===== config.mk =====
export PLATFORM = asap7
export DESIGN_NAME = xor_stream_decryptor
export DESIGN_NICKNAME = d
export VERILOG_FILES = /design/src/rtl/xor_stream_decryptor.sv
export SDC_FILE = /design/constraint.sdc
export NUM_CORES = 1
export LEC_CHECK = 0
export BUFFER_PORTS_ARGS = -buffer_cell BUFx2_ASAP7_75t_R
export CAP_MARGIN = 30
export CORE_MARGIN = 1
export CORE_UTILIZATION = 40
export CORNER = BC
export DETAILED_ROUTE_END_ITERATION = 10
export GPL_TIMING_DRIVEN = 0
export HOLD_SLACK_MARGIN = 2.0
export SLEW_MARGIN = 25
export SYNTH_ARGS = -nofsm -noshare
export SYNTH_HDL_FRONTEND = slang
export SYNTH_SLANG_ARGS = --single-unit
export TNS_END_PERCENT = 100

===== constraint.sdc =====
# times in ps, capacitances in fF
create_clock -name clk -period 160 [get_ports clk]
set_input_delay 16 -clock clk [delete_from_list [all_inputs] [get_ports clk]]
set_output_delay 16 -clock clk [all_outputs]
set_load 0.5 [all_outputs]

===== src/rtl/xor_stream_decryptor.sv =====
// Stream decryptor for length-prefixed frames. Each ciphertext byte is XORed with
// a Galois LFSR keystream that is reseeded from the stored key at every frame header.
module xor_stream_decryptor #(
  parameter int DATA_W = 8
) (
  input  logic              clk,
  input  logic              rst,
  input  logic [DATA_W-1:0] key_in,
  input  logic              key_load,
  input  logic [DATA_W-1:0] in_data,
  input  logic              in_valid,
  output logic              in_ready,
  output logic [DATA_W-1:0] out_data,
  output logic              out_valid,
  input  logic              out_ready,
  output logic              out_last,
  output logic              frame_done,
  output logic              err
);

  localparam logic [DATA_W-1:0] TAPS = DATA_W'(8'hB8);
  localparam logic [DATA_W-1:0] ONE  = DATA_W'(1);

  typedef enum logic [1:0] {S_IDLE, S_HDR, S_DATA} state_t;

  state_t            state_q, state_d;
  logic [DATA_W-1:0] key_q, key_d;
  logic [DATA_W-1:0] lfsr_q, lfsr_d;
  logic [DATA_W-1:0] cnt_q, cnt_d;
  logic [DATA_W-1:0] out_data_q, out_data_d;
  logic              out_valid_q, out_valid_d;
  logic              out_last_q, out_last_d;
  logic              frame_done_q, frame_done_d;
  logic              err_q, err_d;
  logic              accept;

  function automatic logic [DATA_W-1:0] lfsr_step(input logic [DATA_W-1:0] s);
    return {1'b0, s[DATA_W-1:1]} ^ (s[0] ? TAPS : '0);
  endfunction

  // An all-zero state would lock the LFSR, so a zero key seeds with 1.
  function automatic logic [DATA_W-1:0] seed_of(input logic [DATA_W-1:0] k);
    return (k == '0) ? ONE : k;
  endfunction

  assign accept = in_valid & in_ready;

  always_ff @(posedge clk or posedge rst) begin
    if (rst) begin
      state_q <= S_IDLE;
    end else begin
      state_q <= state_d;
    end
  end

  always_comb begin
    state_d = state_q;
    if (key_load) begin
      state_d = S_HDR;
    end else begin
      case (state_q)
        S_HDR:   if (accept && in_data != '0) state_d = S_DATA;
        S_DATA:  if (accept && cnt_q == ONE) state_d = S_HDR;
        default: state_d = state_q;
      endcase
    end
  end

  // key_load wins over any input transfer in the same cycle.
  always_comb begin
    in_ready = 1'b0;
    case (state_q)
      S_HDR:   in_ready = !key_load;
      S_DATA:  in_ready = !key_load && (!out_valid_q || out_ready);
      default: in_ready = 1'b0;
    endcase
  end

  always_comb begin
    key_d        = key_q;
    lfsr_d       = lfsr_q;
    cnt_d        = cnt_q;
    out_data_d   = out_data_q;
    out_valid_d  = out_valid_q;
    out_last_d   = out_last_q;
    frame_done_d = 1'b0;
    err_d        = 1'b0;
    if (key_load) begin
      key_d       = key_in;
      out_valid_d = 1'b0;
      out_last_d  = 1'b0;
    end else begin
      if (out_valid_q && out_ready) begin
        out_valid_d = 1'b0;
        out_last_d  = 1'b0;
      end
      if (accept) begin
        case (state_q)
          S_HDR: begin
            if (in_data == '0) begin
              err_d = 1'b1;
            end else begin
              cnt_d  = in_data;
              lfsr_d = seed_of(key_q);
            end
          end
          S_DATA: begin
            out_data_d   = in_data ^ lfsr_q;
            out_valid_d  = 1'b1;
            out_last_d   = (cnt_q == ONE);
            frame_done_d = (cnt_q == ONE);
            cnt_d        = cnt_q - ONE;
            lfsr_d       = lfsr_step(lfsr_q);
          end
          default: ;
        endcase
      end
    end
  end

  always_ff @(posedge clk or posedge rst) begin
    if (rst) begin
      key_q        <= '0;
      lfsr_q       <= '0;
      cnt_q        <= '0;
      out_data_q   <= '0;
      out_valid_q  <= 1'b0;
      out_last_q   <= 1'b0;
      frame_done_q <= 1'b0;
      err_q        <= 1'b0;
    end else begin
      key_q        <= key_d;
      lfsr_q       <= lfsr_d;
      cnt_q        <= cnt_d;
      out_data_q   <= out_data_d;
      out_valid_q  <= out_valid_d;
      out_last_q   <= out_last_d;
      frame_done_q <= frame_done_d;
      err_q        <= err_d;
    end
  end

  assign out_data   = out_data_q;
  assign out_valid  = out_valid_q;
  assign out_last   = out_last_q;
  assign frame_done = frame_done_q;
  assign err        = err_q;

endmodule


===== asap7_excerpts/config.mk =====
# Excerpt of asap7/config.mk
# A value set with ?= is a default, which the design's own settings replace.
export DONT_USE_CELLS          = *x1p*_ASAP7* *xp*_ASAP7*
export DONT_USE_CELLS          += SDF* ICG*
export IO_PLACER_H             ?= M4
export IO_PLACER_V             ?= M5
export PLACE_DENSITY ?= 0.60
export MIN_ROUTING_LAYER       ?= M2
export MIN_CLK_ROUTING_LAYER   ?= M4
export MAX_ROUTING_LAYER       ?= M7

===== asap7_excerpts/tech.lef =====
# Excerpt of asap7/lef/asap7_tech_1x_201209.lef
LAYER M2
  TYPE ROUTING ;
  DIRECTION HORIZONTAL ;
  WIDTH 0.018 ;
  PITCH 0.045 0.036 ;
END M2
LAYER M3
  TYPE ROUTING ;
  DIRECTION VERTICAL ;
  PITCH 0.036 ;
  WIDTH 0.018 ;
END M3
LAYER M4
  TYPE ROUTING ;
  DIRECTION HORIZONTAL ;
  PITCH 0.048 ;
  WIDTH 0.024 ;
END M4
LAYER M5
  TYPE ROUTING ;
  DIRECTION VERTICAL ;
  PITCH 0.048 ;
  WIDTH 0.024 ;
END M5
LAYER M6
  TYPE ROUTING ;
  DIRECTION HORIZONTAL ;
  PITCH 0.064 ;
  WIDTH 0.032 ;
END M6
LAYER M7
  TYPE ROUTING ;
  DIRECTION VERTICAL ;
  PITCH 0.064 ;
  WIDTH 0.032 ;
  TYPE ROUTING ;
  DIRECTION VERTICAL ;
END M7
# Excerpt of asap7/lef/asap7sc7p5t_28_R_1x_220121a.lef
SITE asap7sc7p5t
  CLASS CORE ;
  SIZE 0.054 BY 0.270 ;
END asap7sc7p5t

===== asap7_excerpts/setRC.tcl =====
# Excerpt of asap7/setRC.tcl
# kohm/um and fF/um, for estimates until the routed wires are extracted.
set_layer_rc -layer M2 -resistance 4.62311E-02 -capacitance 1.84542E-01
set_layer_rc -layer M3 -resistance 3.63251E-02 -capacitance 1.53955E-01
set_layer_rc -layer M4 -resistance 2.03083E-02 -capacitance 1.89434E-01
set_layer_rc -layer M5 -resistance 1.93005E-02 -capacitance 1.71593E-01
set_layer_rc -layer M6 -resistance 1.18619E-02 -capacitance 1.76146E-01
set_layer_rc -layer M7 -resistance 1.25311E-02 -capacitance 1.47030E-01
set_wire_rc -signal -resistance 3.23151E-02 -capacitance 1.73323E-01
set_wire_rc -clock -resistance 5.13971E-02 -capacitance 1.44549E-01

===== asap7_excerpts/cells.lib =====
/* An excerpt, not the whole library; the values are those that the flow read. Cells: for some kinds
   of gate, the type with the most instances after synthesis (run 1). Some cells of the worst setup
   path after synthesis (run 1) are included. Some of that path's arcs have their delay table, with
   only the index points near the path's slews and loads. Where several tables fit an arc's edges,
   the slowest sets its delay; tables that set no delay on this path are left out. Further tables
   are examples, with their first few index points only. All files have the units and conditions of
   the first. Everything else is left out. */
/* asap7/lib/NLDM/asap7sc7p5t_AO_RVT_FF_nldm_211120.lib.gz */
library (asap7sc7p5t_AO_RVT_FF_nldm_211120) {
  delay_model : table_lookup;
  capacitive_load_unit (1,ff);
  leakage_power_unit : "1pW";
  time_unit : "1ps";
  voltage_unit : "1V";
  nom_temperature : 0;
  nom_voltage : 0.77;
  operating_conditions (PVT_0P77V_0C) {
    process : 1;
    temperature : 0;
    voltage : 0.77;
  }
  lu_table_template (delay_template_7x7_x1) {
    variable_1 : input_net_transition;
    variable_2 : total_output_net_capacitance;
  }
  cell (AO21x1_ASAP7_75t_R) {
    area : 0.08748;
    leakage_power () {
      value : 82.0151;
    }
    pin (Y) {
      direction : output;
      function : "(A1 * A2) + (B)";
      max_capacitance : 46.08;
      timing () {
        related_pin : "B";
        timing_sense : positive_unate;
        timing_type : combinational;
        when : "(!A1 * A2)";
        cell_rise (delay_template_7x7_x1) {
          index_1 ("20, 40");
          index_2 ("1.44, 2.88, 5.76, 11.52");
          values ( \
            "16.1035, 20.0729, 27.7224, 42.8609", \
            "18.9545, 22.9151, 30.5959, 45.7958" \
          );
        }
      }
    }
    pin (A1) {
      direction : input;
      capacitance : 0.620008;
    }
    pin (A2) {
      direction : input;
      capacitance : 0.634173;
    }
    pin (B) {
      direction : input;
      capacitance : 0.634463;
    }
  }
}
/* asap7/lib/NLDM/asap7sc7p5t_INVBUF_RVT_FF_nldm_220122.lib.gz */
library (asap7sc7p5t_INVBUF_RVT_FF_nldm_211120) {
  lu_table_template (delay_template_7x7_x1) {
    variable_1 : input_net_transition;
    variable_2 : total_output_net_capacitance;
  }
  cell (BUFx6f_ASAP7_75t_R) {
    area : 0.1458;
    pin (Y) {
      direction : output;
      function : "A";
      max_capacitance : 184.32;
      timing () {
        related_pin : "A";
        timing_sense : positive_unate;
        timing_type : combinational;
        cell_rise (delay_template_7x7_x1) {
          index_1 ("20, 40");
          index_2 ("2.88, 5.76, 11.52");
          values ( \
            "15.2904, 17.0001, 19.9247", \
            "18.7636, 20.5212, 23.5191" \
          );
        }
      }
    }
    pin (A) {
      direction : input;
      capacitance : 1.33316;
    }
  }
  cell (INVx1_ASAP7_75t_R) {
    area : 0.04374;
    leakage_power () {
      value : 32.6162;
    }
    pin (Y) {
      direction : output;
      function : "!A";
      max_capacitance : 46.08;
    }
    pin (A) {
      direction : input;
      capacitance : 0.683716;
    }
  }
  cell (INVx2_ASAP7_75t_R) {
    area : 0.05832;
    pin (Y) {
      direction : output;
      function : "!A";
      max_capacitance : 92.16;
      timing () {
        related_pin : "A";
        timing_sense : negative_unate;
        timing_type : combinational;
        cell_rise (delay_template_7x7_x1) {
          index_1 ("20, 40");
          index_2 ("1.44, 2.88, 5.76, 11.52");
          values ( \
            "8.25895, 11.2629, 15.8389, 23.4689", \
            "10.978, 14.9511, 21.1601, 30.3434" \
          );
        }
      }
    }
    pin (A) {
      direction : input;
      capacitance : 1.32045;
    }
  }
}
/* asap7/lib/NLDM/asap7sc7p5t_SIMPLE_RVT_FF_nldm_211120.lib.gz */
library (asap7sc7p5t_SIMPLE_RVT_FF_nldm_250407) {
  lu_table_template (delay_template_7x7) {
    variable_1 : input_net_transition;
    variable_2 : total_output_net_capacitance;
  }
  cell (AND3x1_ASAP7_75t_R) {
    area : 0.08748;
    cell_leakage_power : 64.4823;
    leakage_power () {
      value : 64.4823;
    }
    pin (Y) {
      direction : output;
      function : "(A * B * C)";
      max_capacitance : 46.08;
    }
    pin (A) {
      direction : input;
      capacitance : 0.653322;
    }
    pin (B) {
      direction : input;
      capacitance : 0.612447;
    }
    pin (C) {
      direction : input;
      capacitance : 0.645417;
    }
  }
  cell (AND5x2_ASAP7_75t_R) {
    area : 0.2916;
    pin (Y) {
      direction : output;
      function : "(A * B * C * D * E)";
      max_capacitance : 368.64;
      timing () {
        related_pin : "B";
        timing_sense : positive_unate;
        timing_type : combinational;
        cell_rise (delay_template_7x7) {
          index_1 ("20, 40");
          index_2 ("5.76, 11.52");
          values ( \
            "35.407, 44.4743", \
            "39.056, 48.2331" \
          );
        }
      }
    }
    pin (A) {
      direction : input;
      capacitance : 1.08663;
    }
    pin (B) {
      direction : input;
      capacitance : 1.0386;
    }
    pin (C) {
      direction : input;
      capacitance : 1.07039;
    }
    pin (D) {
      direction : input;
      capacitance : 1.03709;
    }
    pin (E) {
      direction : input;
      capacitance : 1.02537;
    }
  }
}
/* asap7/lib/NLDM/asap7sc7p5t_SEQ_RVT_FF_nldm_220123.lib */
library (asap7sc7p5t_SEQ_RVT_FF_nldm_220123) {
  lu_table_template (delay_template_7x7) {
    variable_1 : input_net_transition;
    variable_2 : total_output_net_capacitance;
  }
  power_lut_template (passive_power_template_7x1) {
    variable_1 : input_transition_time;
  }
  cell (DFFASRHQNx1_ASAP7_75t_R) {
    area : 0.37908;
    leakage_power () {
      value : 190.671;
    }
    pin (QN) {
      direction : output;
      function : "IQN";
      max_capacitance : 46.08;
      timing () {
        related_pin : "CLK";
        timing_sense : non_unate;
        timing_type : rising_edge;
        cell_fall (delay_template_7x7) {
          index_1 ("5, 10, 20");
          index_2 ("2.88, 5.76, 11.52");
          values ( \
            "46.7566, 56.3899, 71.9257", \
            "48.2945, 57.9249, 73.4601", \
            "51.0991, 60.73, 76.2625" \
          );
        }
      }
    }
    pin (CLK) {
      direction : input;
      capacitance : 0.503152;
      internal_power () {
        when : "(!D * !RESETN * !SETN * !QN)";
        rise_power (passive_power_template_7x1) {
          index_1 ("5, 10");
          values ( \
            "0.3345, 0.32966" \
          );
        }
      }
    }
    pin (D) {
      direction : input;
      capacitance : 0.623429;
    }
    pin (RESETN) {
      direction : input;
      capacitance : 0.802909;
    }
    pin (SETN) {
      direction : input;
      capacitance : 1.16446;
    }
    ff (IQN,IQNN) {
      clear : "!SETN";
      clocked_on : "CLK";
      next_state : "!D";
      preset : "!RESETN";
    }
  }
}

Use of the excerpt's cells after synthesis (run 1)
{"lib_cell": "DFFASRHQNx1", "n": 38, "area_um2": 14.405}
{"lib_cell": "INVx1", "n": 27, "area_um2": 1.181}
{"lib_cell": "AO21x1", "n": 25, "area_um2": 2.187}
{"lib_cell": "AND3x1", "n": 13, "area_um2": 1.137}
{"lib_cell": "BUFx6f", "n": 2, "area_um2": 0.292}
{"lib_cell": "AND5x2", "n": 1, "area_um2": 0.292}
{"lib_cell": "INVx2", "n": 1, "area_um2": 0.058}
{"lib_cell": "types not in the excerpt (26)", "n": 117, "area_um2": 12.932}
{"lib_cell": "all cells", "n": 224, "area_um2": 32.484}

Cell delays on the worst setup path before layout (run 1)
Ideal clock, no wire load.
{"block": "synth_path_start", "path_kind": "register -> register", "launch_clk_at_ps": 0.0}
{"lib_cell": "DFFASRHQNx1", "arc": "CLK->QN", "edges": "rise->fall", "input_transition_ps": 0.0, "fanout": 6, "load_cap_fF": 4.28, "cell_delay_ps": 49.9}
{"lib_cell": "INVx2", "arc": "A->Y", "edges": "fall->rise", "input_transition_ps": 33.5, "fanout": 7, "load_cap_fF": 5.12, "cell_delay_ps": 18.2}
{"lib_cell": "AND5x2", "arc": "B->Y", "edges": "rise->rise", "input_transition_ps": 22.7, "fanout": 8, "load_cap_fF": 4.98, "cell_delay_ps": 34.7}
{"lib_cell": "AO21x1", "arc": "B->Y", "edges": "rise->rise", "input_transition_ps": 22.6, "fanout": 4, "load_cap_fF": 3.04, "cell_delay_ps": 20.9}
{"lib_cell": "BUFx6f", "arc": "A->Y", "edges": "rise->rise", "input_transition_ps": 21.1, "fanout": 10, "load_cap_fF": 11.07, "cell_delay_ps": 19.9}
{"lib_cell": "AO211x2", "arc": "A1->Y", "edges": "rise->rise", "input_transition_ps": 14.7, "fanout": 1, "load_cap_fF": 0.62, "cell_delay_ps": 21.8}
{"block": "synth_path_end", "arrival_ps": 165.3, "t_required_ps": 145.3, "setup_slack_ps": -20.1}

==> flow_summary.toml, run 1 <==
[run_status]
status = "finished, violations left"
violations = "setup timing"

[synth]
synth.largest_area_cell = "DFFASRHQNx1"
synthCells = 224
synth_comb_area_leader = "compound AO/OA/AOI/OAI gates"
synthFlopType = "DFFASRHQNx1"
yosysMostFrequentCell = "DFFASRHQNx1"
syn-cell-area_um2 = 32.48
synthTopCellsByArea = "DFFASRHQNx1 (44%), AO21x1 (6.7%), XNOR2x2 (5.4%)"
ys_ff_latch = 38
ys_async_sr_fraction_pct = 100.0
synth_simple_gate_area_share_pct = 16.92
synth_seq_area_share_pct = 44.34
synth.avg_cell_area_um2 = 0.1450
synth_compound_area_share_pct = 25.13
synth_top_area_share_pct = 44.34
ys_warn_count = 1
ys_types = 33
synth-xor-area-share_pct = 5.431
synth_common_cells = "DFFASRHQNx1 (38), INVx1 (27), AO21x1 (25)"
synth-adder-area-share_pct = 0

[die]
die_x_um = 11.01
io_pins = 34
std_cell_rows = 33
initial_core_util_pct = 40.67
dieArea_um2 = 121.2
core-area_um2 = 79.87
die_y_um = 11.01

[timing]
skew_ps = 3.025
period_share_pct = 116.6
fin_worst_hold_slack_ps = 6.424
post-route-min-period_ps = 186.5
rsz0062_at_grt = "true"
timing.final.hold_violations = 0
setup_violations = 28
timing.final.max_slew_violations = 0
worst_pin_slew_ps = 76.83
maxSlewHeadroom_pct = 75.99
layout_setup_ws_ps = -26.48
fmax_ghz = 5.362

[placed_design]
placed_area_um2 = 38.83
dpl.hpwl_um = 533
pre_cts_slack_ps = -29.69
io_buffers = 33
gp_congestion = 0.5473

[clocking]
root_buffer = "BUFx2"
clock_latency_ps = 39
cts_buffers = 5
cts_tree = "done"
clk_path_buf_depth = 2
clk_pin_slew_ps = 26
h-tree-depth = 2
cts.sinks = 38

[critical_path]
worstPathArrival_ps = 213
crit_type = "reg2reg"
path_max_fanout = 10
worstSetupStartpointType = "flip-flop"
cp.required_ps = 187
cp-end-kind = "flip-flop"

[routing]
ant_nets = 0
viasPerCell = 6.284
drt-initial-drc-count = 84
dr.pass1.iters = 3
drc = 0
vias = 2520
routed_wl_um = 729
wl_per_cell_um = 1.818

[final_layout]
multiInputGateArea_um2 = 15.44
area.growth.synth_to_final_pct = 30.52
num-fill-cells = 478
antennaDiodeCount = 0
seq_area_um2 = 14.41
nNetsFinal = 356
final_area_um2 = 42.40
drive_gt1_share_pct = 43.28

[grt]
grt_max_degree = 16
overflow = 0
grt_pass1_wl_mm = 1.177
grt_use_total_pct = 7.685
grt_pass1_vias = 2447

[min_path]
hold_class = "in2reg"

[job]
drv_cap = 0

[power_and_ir_drop]
ir_worst_vdd_mv = 6.738
p_per_area_nw_per_um2 = 31940
power.leakage_nw = 21.85
-- cells in the final DEF, fill, tap and decap left out, types with 7 or more instances in the layout --
cell / synthesis / final
AND2x2: 10 / 10
AND3x1: 13 / 13
AO21x1: 25 / 24
AOI21x1: 7 / 7
BUFx2: 10 / 66
BUFx3: 3 / 13
BUFx6f: 2 / 7
DFFASRHQNx1: 38 / 38
INVx1: 27 / 27
NAND2x1: 11 / 11
NOR2x1: 7 / 7
OA211x2: 11 / 11
OA21x2: 12 / 12
TIEHIx1: 1 / 38
XNOR2x2: 11 / 11
-- state kept, by name, indices dropped and copies added, names as in the netlist --
signal	count
cnt_q	8
key_q	8
lfsr_q	8
out_data	8
state_q	2
err	1
frame_done	1
out_last	1
out_valid	1
-- per-layer routing --
layer	GRT usage, %	vias up	routed length (um)
M1	-	960	-
M2	16.38	1401	274
M3	16.79	136	380
M4	2.049	23	55
M5	1.923	0	18
M6	0	0	0
M7	0	-	0
-- power breakdown --
group	switching [W]	leakage (nW)	internal, W
clock network	0.000120	0.674	0.000127
registers	0.0000998	4.41	0.000469
logic	0.000225	16.8	0.000313
-- layout make-up --
cell class | instances | share of cell area [%]
Buffer | 15 | 3.542
Tie cell | 38 | 3.920
Timing Repair Buffer | 67 | 12.52
Sequential cell | 38 | 33.98
Tap cell | 66 | 4.539
Inverter | 29 | 3.129
Clock buffer | 7 | 1.960
Multi-Input combinational cell | 141 | 36.42
-- path summary, 6_finish.rpt --
path | startpoint | endpoint | slack, ps | cells past startpoint
worst max-delay path | state_q[1]$_DFFE_PP0P_ | cnt_q[0]$_DFFE_PP0P_ | -26 | 6
worst min-delay path | in_data[2] | cnt_q[2]$_DFFE_PP0P_ | 6 | 3
worst max register to register | state_q[1]$_DFFE_PP0P_ | cnt_q[0]$_DFFE_PP0P_ | -26 | 6
worst min register to register | out_data[5]$_DFFE_PP0P_ | out_data[5]$_DFFE_PP0P_ | 48 | 2
max in group asynchronous | rst | cnt_q[5]$_DFFE_PP0P_ | 91 | 5
min in group asynchronous | rst | key_q[6]$_DFFE_PP0P_ | 12 | 4
-- critical path, cell delays in order (launching register included) --
cell         delay, ps
DFFASRHQNx1         50
INVx2               12
BUFx3               19
AND5x2              33
AO21x2              19
BUFx6f              17
AO211x2             22
-- metrics by stage --
| step | util (%) | total power (W) | instances | setup TNS, ps |
|---|---|---|---|---|
| finish | 53.09 | 0.001354 | 401 | -416.9 |
| global route | 53.09 | 0.001402 | 401 | -517.4 |
| CTS | 52.72 | 0.001351 | 398 | -446.0 |
| detailed placement | 48.61 | 0.001088 | 362 | -437.4 |
| global placement | 48.17 | 0.001082 | 360 | -409.2 |
| floorplan | - | 0.0009744 | 261 | -91.08 |
-- logic make-up after synthesis --
family | after synthesis
AOI/OAI and AO/OA | 72
xor gates and xnor gates | 11
buffers and inverters | 44
DFF | 38
other | 1
and+or+nand+nor | 58
-- timing repair --
item                                    CTS  global route
hold endpoints to repair                 20             0
resized for setup                         9             1
hold buffers                             21             0
endpoints found under the setup margin   28            30
gates cloned                              2             0
pin swaps                                 2             2
setup buffers                             6             3
No activity file was read; power rests on OpenSTA's default activity.
==> inputs of run 2 (changes only) <==
ABC_AREA = 1   (was default)
CORE_MARGIN = 1.2   (was 1)
==> run 2 against run 1 <==
Effect of this change: the run still ends with setup timing unresolved; cell count increased by 7.0%; clock-buffer cell count shrank 1; power increased by 3.3%; utilization grew 1.7 points; die area up 12%; combinational power grew 23%; via count fell by 3.1%; synthesized cell count increased by 8.0%; clock skew rose by 0.76 ps; critical endpoint is now lfsr_q[4]$_DFFE_PP0P_; critical path depth increased by 3; wire length decreased by 4.9%.
==> flow_summary.toml, run 2 <==
[synth]
synth_top_area_share_pct = 42.29
synth.largest_area_cell = "DFFASRHQNx1"
syn-cell-area_um2 = 34.06
synthCells = 242
synthFlopType = "DFFASRHQNx1"
ys_ff_latch = 38
ys_types = 30
yosysMostFrequentCell = "DFFASRHQNx1"
synth.avg_cell_area_um2 = 0.1407
synth_seq_area_share_pct = 42.29
synth_common_cells = "DFFASRHQNx1 (38), AO21x1 (36), NOR2x1 (32)"
ys_async_sr_fraction_pct = 100.0
ys_warn_count = 1
synthTopCellsByArea = "DFFASRHQNx1 (42%), AO21x1 (9.2%), NOR2x1 (8.2%)"

[grt]
grt_pass1_vias = 2408
grt_max_degree = 16
grt_use_total_pct = 6.674
grt_pass1_wl_mm = 1.153
overflow = 0

[job]
drv_cap = 0

[timing]
maxSlewHeadroom_pct = 82.50
fmax_ghz = 5.208
period_share_pct = 120.0
setup_violations = 29
post-route-min-period_ps = 192.0
timing.final.hold_violations = 0
rsz0062_at_grt = "true"
fin_worst_hold_slack_ps = 3.279
worst_pin_slew_ps = 55.98
timing.final.max_slew_violations = 0
layout_setup_ws_ps = -32.02
skew_ps = 3.789

[die]
std_cell_rows = 33
die_x_um = 11.63
die_y_um = 11.63
initial_core_util_pct = 41.64
io_pins = 34
core-area_um2 = 81.79
dieArea_um2 = 135.2

[clocking]
clk_path_buf_depth = 2
cts.sinks = 38
clock_latency_ps = 39
root_buffer = "BUFx2"
cts_tree = "done"
h-tree-depth = 2
cts_buffers = 5
clk_pin_slew_ps = 25

[final_layout]
final_common_cell = "BUFx2"
fin_util_pct = 54.78
drive_gt1_share_pct = 38.84
num-fill-cells = 503
nNetsFinal = 385
layout_common_cells = "BUFx2 (59), DFFASRHQNx1 (38), TIEHIx1 (38)"
multiInputGateArea_um2 = 17.32
area.growth.synth_to_final_pct = 31.55
seq_area_um2 = 14.41
antennaDiodeCount = 0

[critical_path]
cp-end-kind = "flip-flop"
path_max_fanout = 5
cp.required_ps = 186
crit_path_cell_trace = "BUFx12 -> INVx8 -> NAND2x2 -> OAI21x1 -> NAND3x1 -> AOI21x1 -> BUFx3 -> NOR2x1 -> AO21x2"
crit_cells = 9
crit_buf_inv = 3
crit_type = "reg2reg"
slowest_stage = "DFFASRHQNx1"
reg2regPathDepth = 9
worstPathArrival_ps = 218
max_stage_delay_ps = 47
worstSetupStartpointType = "flip-flop"
crit_family = "buffers and inverters"

[power_and_ir_drop]
ir_worst_vdd_mv = 6.701
power.leakage_nw = 23.88
p_per_area_nw_per_um2 = 31200

[run_status]
status = "finished, violations left"
violations = "setup timing"

[routing]
drt-initial-drc-count = 55
drc = 0
m4_length_um = 41
routed_wl_um = 693
viasPerCell = 5.695
dr.pass1.iters = 3
wl_per_cell_um = 1.615
drt-m2-wl_um = 290
vias = 2443
m3_length_um = 341
ant_nets = 0

[min_path]
whs_path_depth = 4
hold_class = "in2reg"

[placed_design]
io_buffers = 33
gp_congestion = 0.5395
dpl.hpwl_um = 515.3
run 2: changes by cell type in the layout (fill, tap and decap cells not counted), sizes merged, moves of 5 or more:
cell	change
AND4	-5
OA21	-12
BUF	+6
AO221	-5
OAI21	+9
OA211	-10
NOR2	+27
AO21	+18
AOI211	-5
run 2: power breakdown:
group / total (W) / leakage [nW] / switching, W / internal [W]
clock network: 0.000185 / 0.370 / 0.000114 / 0.0000705
registers: 0.000549 / 4.25 / 0.000106 / 0.000443
logic: 0.000664 / 19.3 / 0.000279 / 0.000386
total: 0.00140 / 23.9 / 0.000498 / 0.000900
run 2: cells by family (layout without fill, tap and decap cells):
| group | after synthesis | after routing | share of synthesized area, % |
|---|---|---|---|
| other | 1 | 38 | 0.1284 |
| buffers and inverters | 38 | 121 | 7.449 |
| AND/OR/NAND/NOR | 85 | 85 | 24.27 |
| flip-flops | 38 | 38 | 42.29 |
| AO/OA/AOI/OAI | 68 | 69 | 20.21 |
| XOR/XNOR | 12 | 12 | 5.651 |
run 2: path summary, 6_finish.rpt:
check                                        from                      end  slack, ps
setup / recovery           state_q[0]$_DFFE_PP0P_    lfsr_q[4]$_DFFE_PP0P_        -32
hold / removal                          out_ready      out_valid$_DFF_PP0_          3
setup reg to reg           state_q[0]$_DFFE_PP0P_    lfsr_q[4]$_DFFE_PP0P_        -32
hold reg to reg             lfsr_q[7]$_DFFE_PP0P_    lfsr_q[7]$_DFFE_PP0P_         46
max in group asynchronous                     rst    lfsr_q[0]$_DFFE_PP0P_         69
min in group asynchronous                     rst  out_data[3]$_DFFE_PP0P_         10
run 2: routing by layer:
| layer | part of all wire, % | vias up | GRT usage [%] |
|---|---|---|---|
| M1 | - | 990 | - |
| M2 | 42 | 1342 | 15.60 |
| M3 | 49 | 88 | 13.17 |
| M4 | 5.9 | 23 | 1.971 |
| M5 | 2.9 | 0 | 1.821 |
| M6 | 0 | 0 | 0 |
| M7 | 0 | - | 0 |
run 2: tightest hold or removal path: stages:
cell and delay (ps):
BUFx2 11, NOR2x1 10, INVx1 11, AOI21x1 8
run 2: what timing repair did:
action	in CTS	in global routing
hold buffers	18	0
setup endpoints to repair	30	30
setup buffers	13	10
pin swaps	5	11
gates resized for setup	8	8
endpoints found under the hold margin	15	0
cloned	3	0
run 2: per-stage QoR:
stage,power (W),cells,setup slack [ps],instance area (um^2),setup TNS [ps]
final,0.001398,429,-32.02,44.80,-697.4
after global routing,0.001454,429,-40.98,44.80,-963.1
after CTS,0.001362,421,-30.58,43.92,-681.9
after detailed placement,0.001146,381,-47.11,40.53,-1063
after global placement,0.001139,378,-45.78,40.04,-1027
after floorplan,0.001050,279,-33.22,35.71,-720.2
run 2: final cells by class:
type,count,area share [%]
buffer,11,2.799
inverter,26,2.864
sequential,38,32.15
clock buffer,6,1.204
timing repair buffer,78,14.32
tap,66,4.295
multi-input combinational,166,38.66
tie,38,3.710
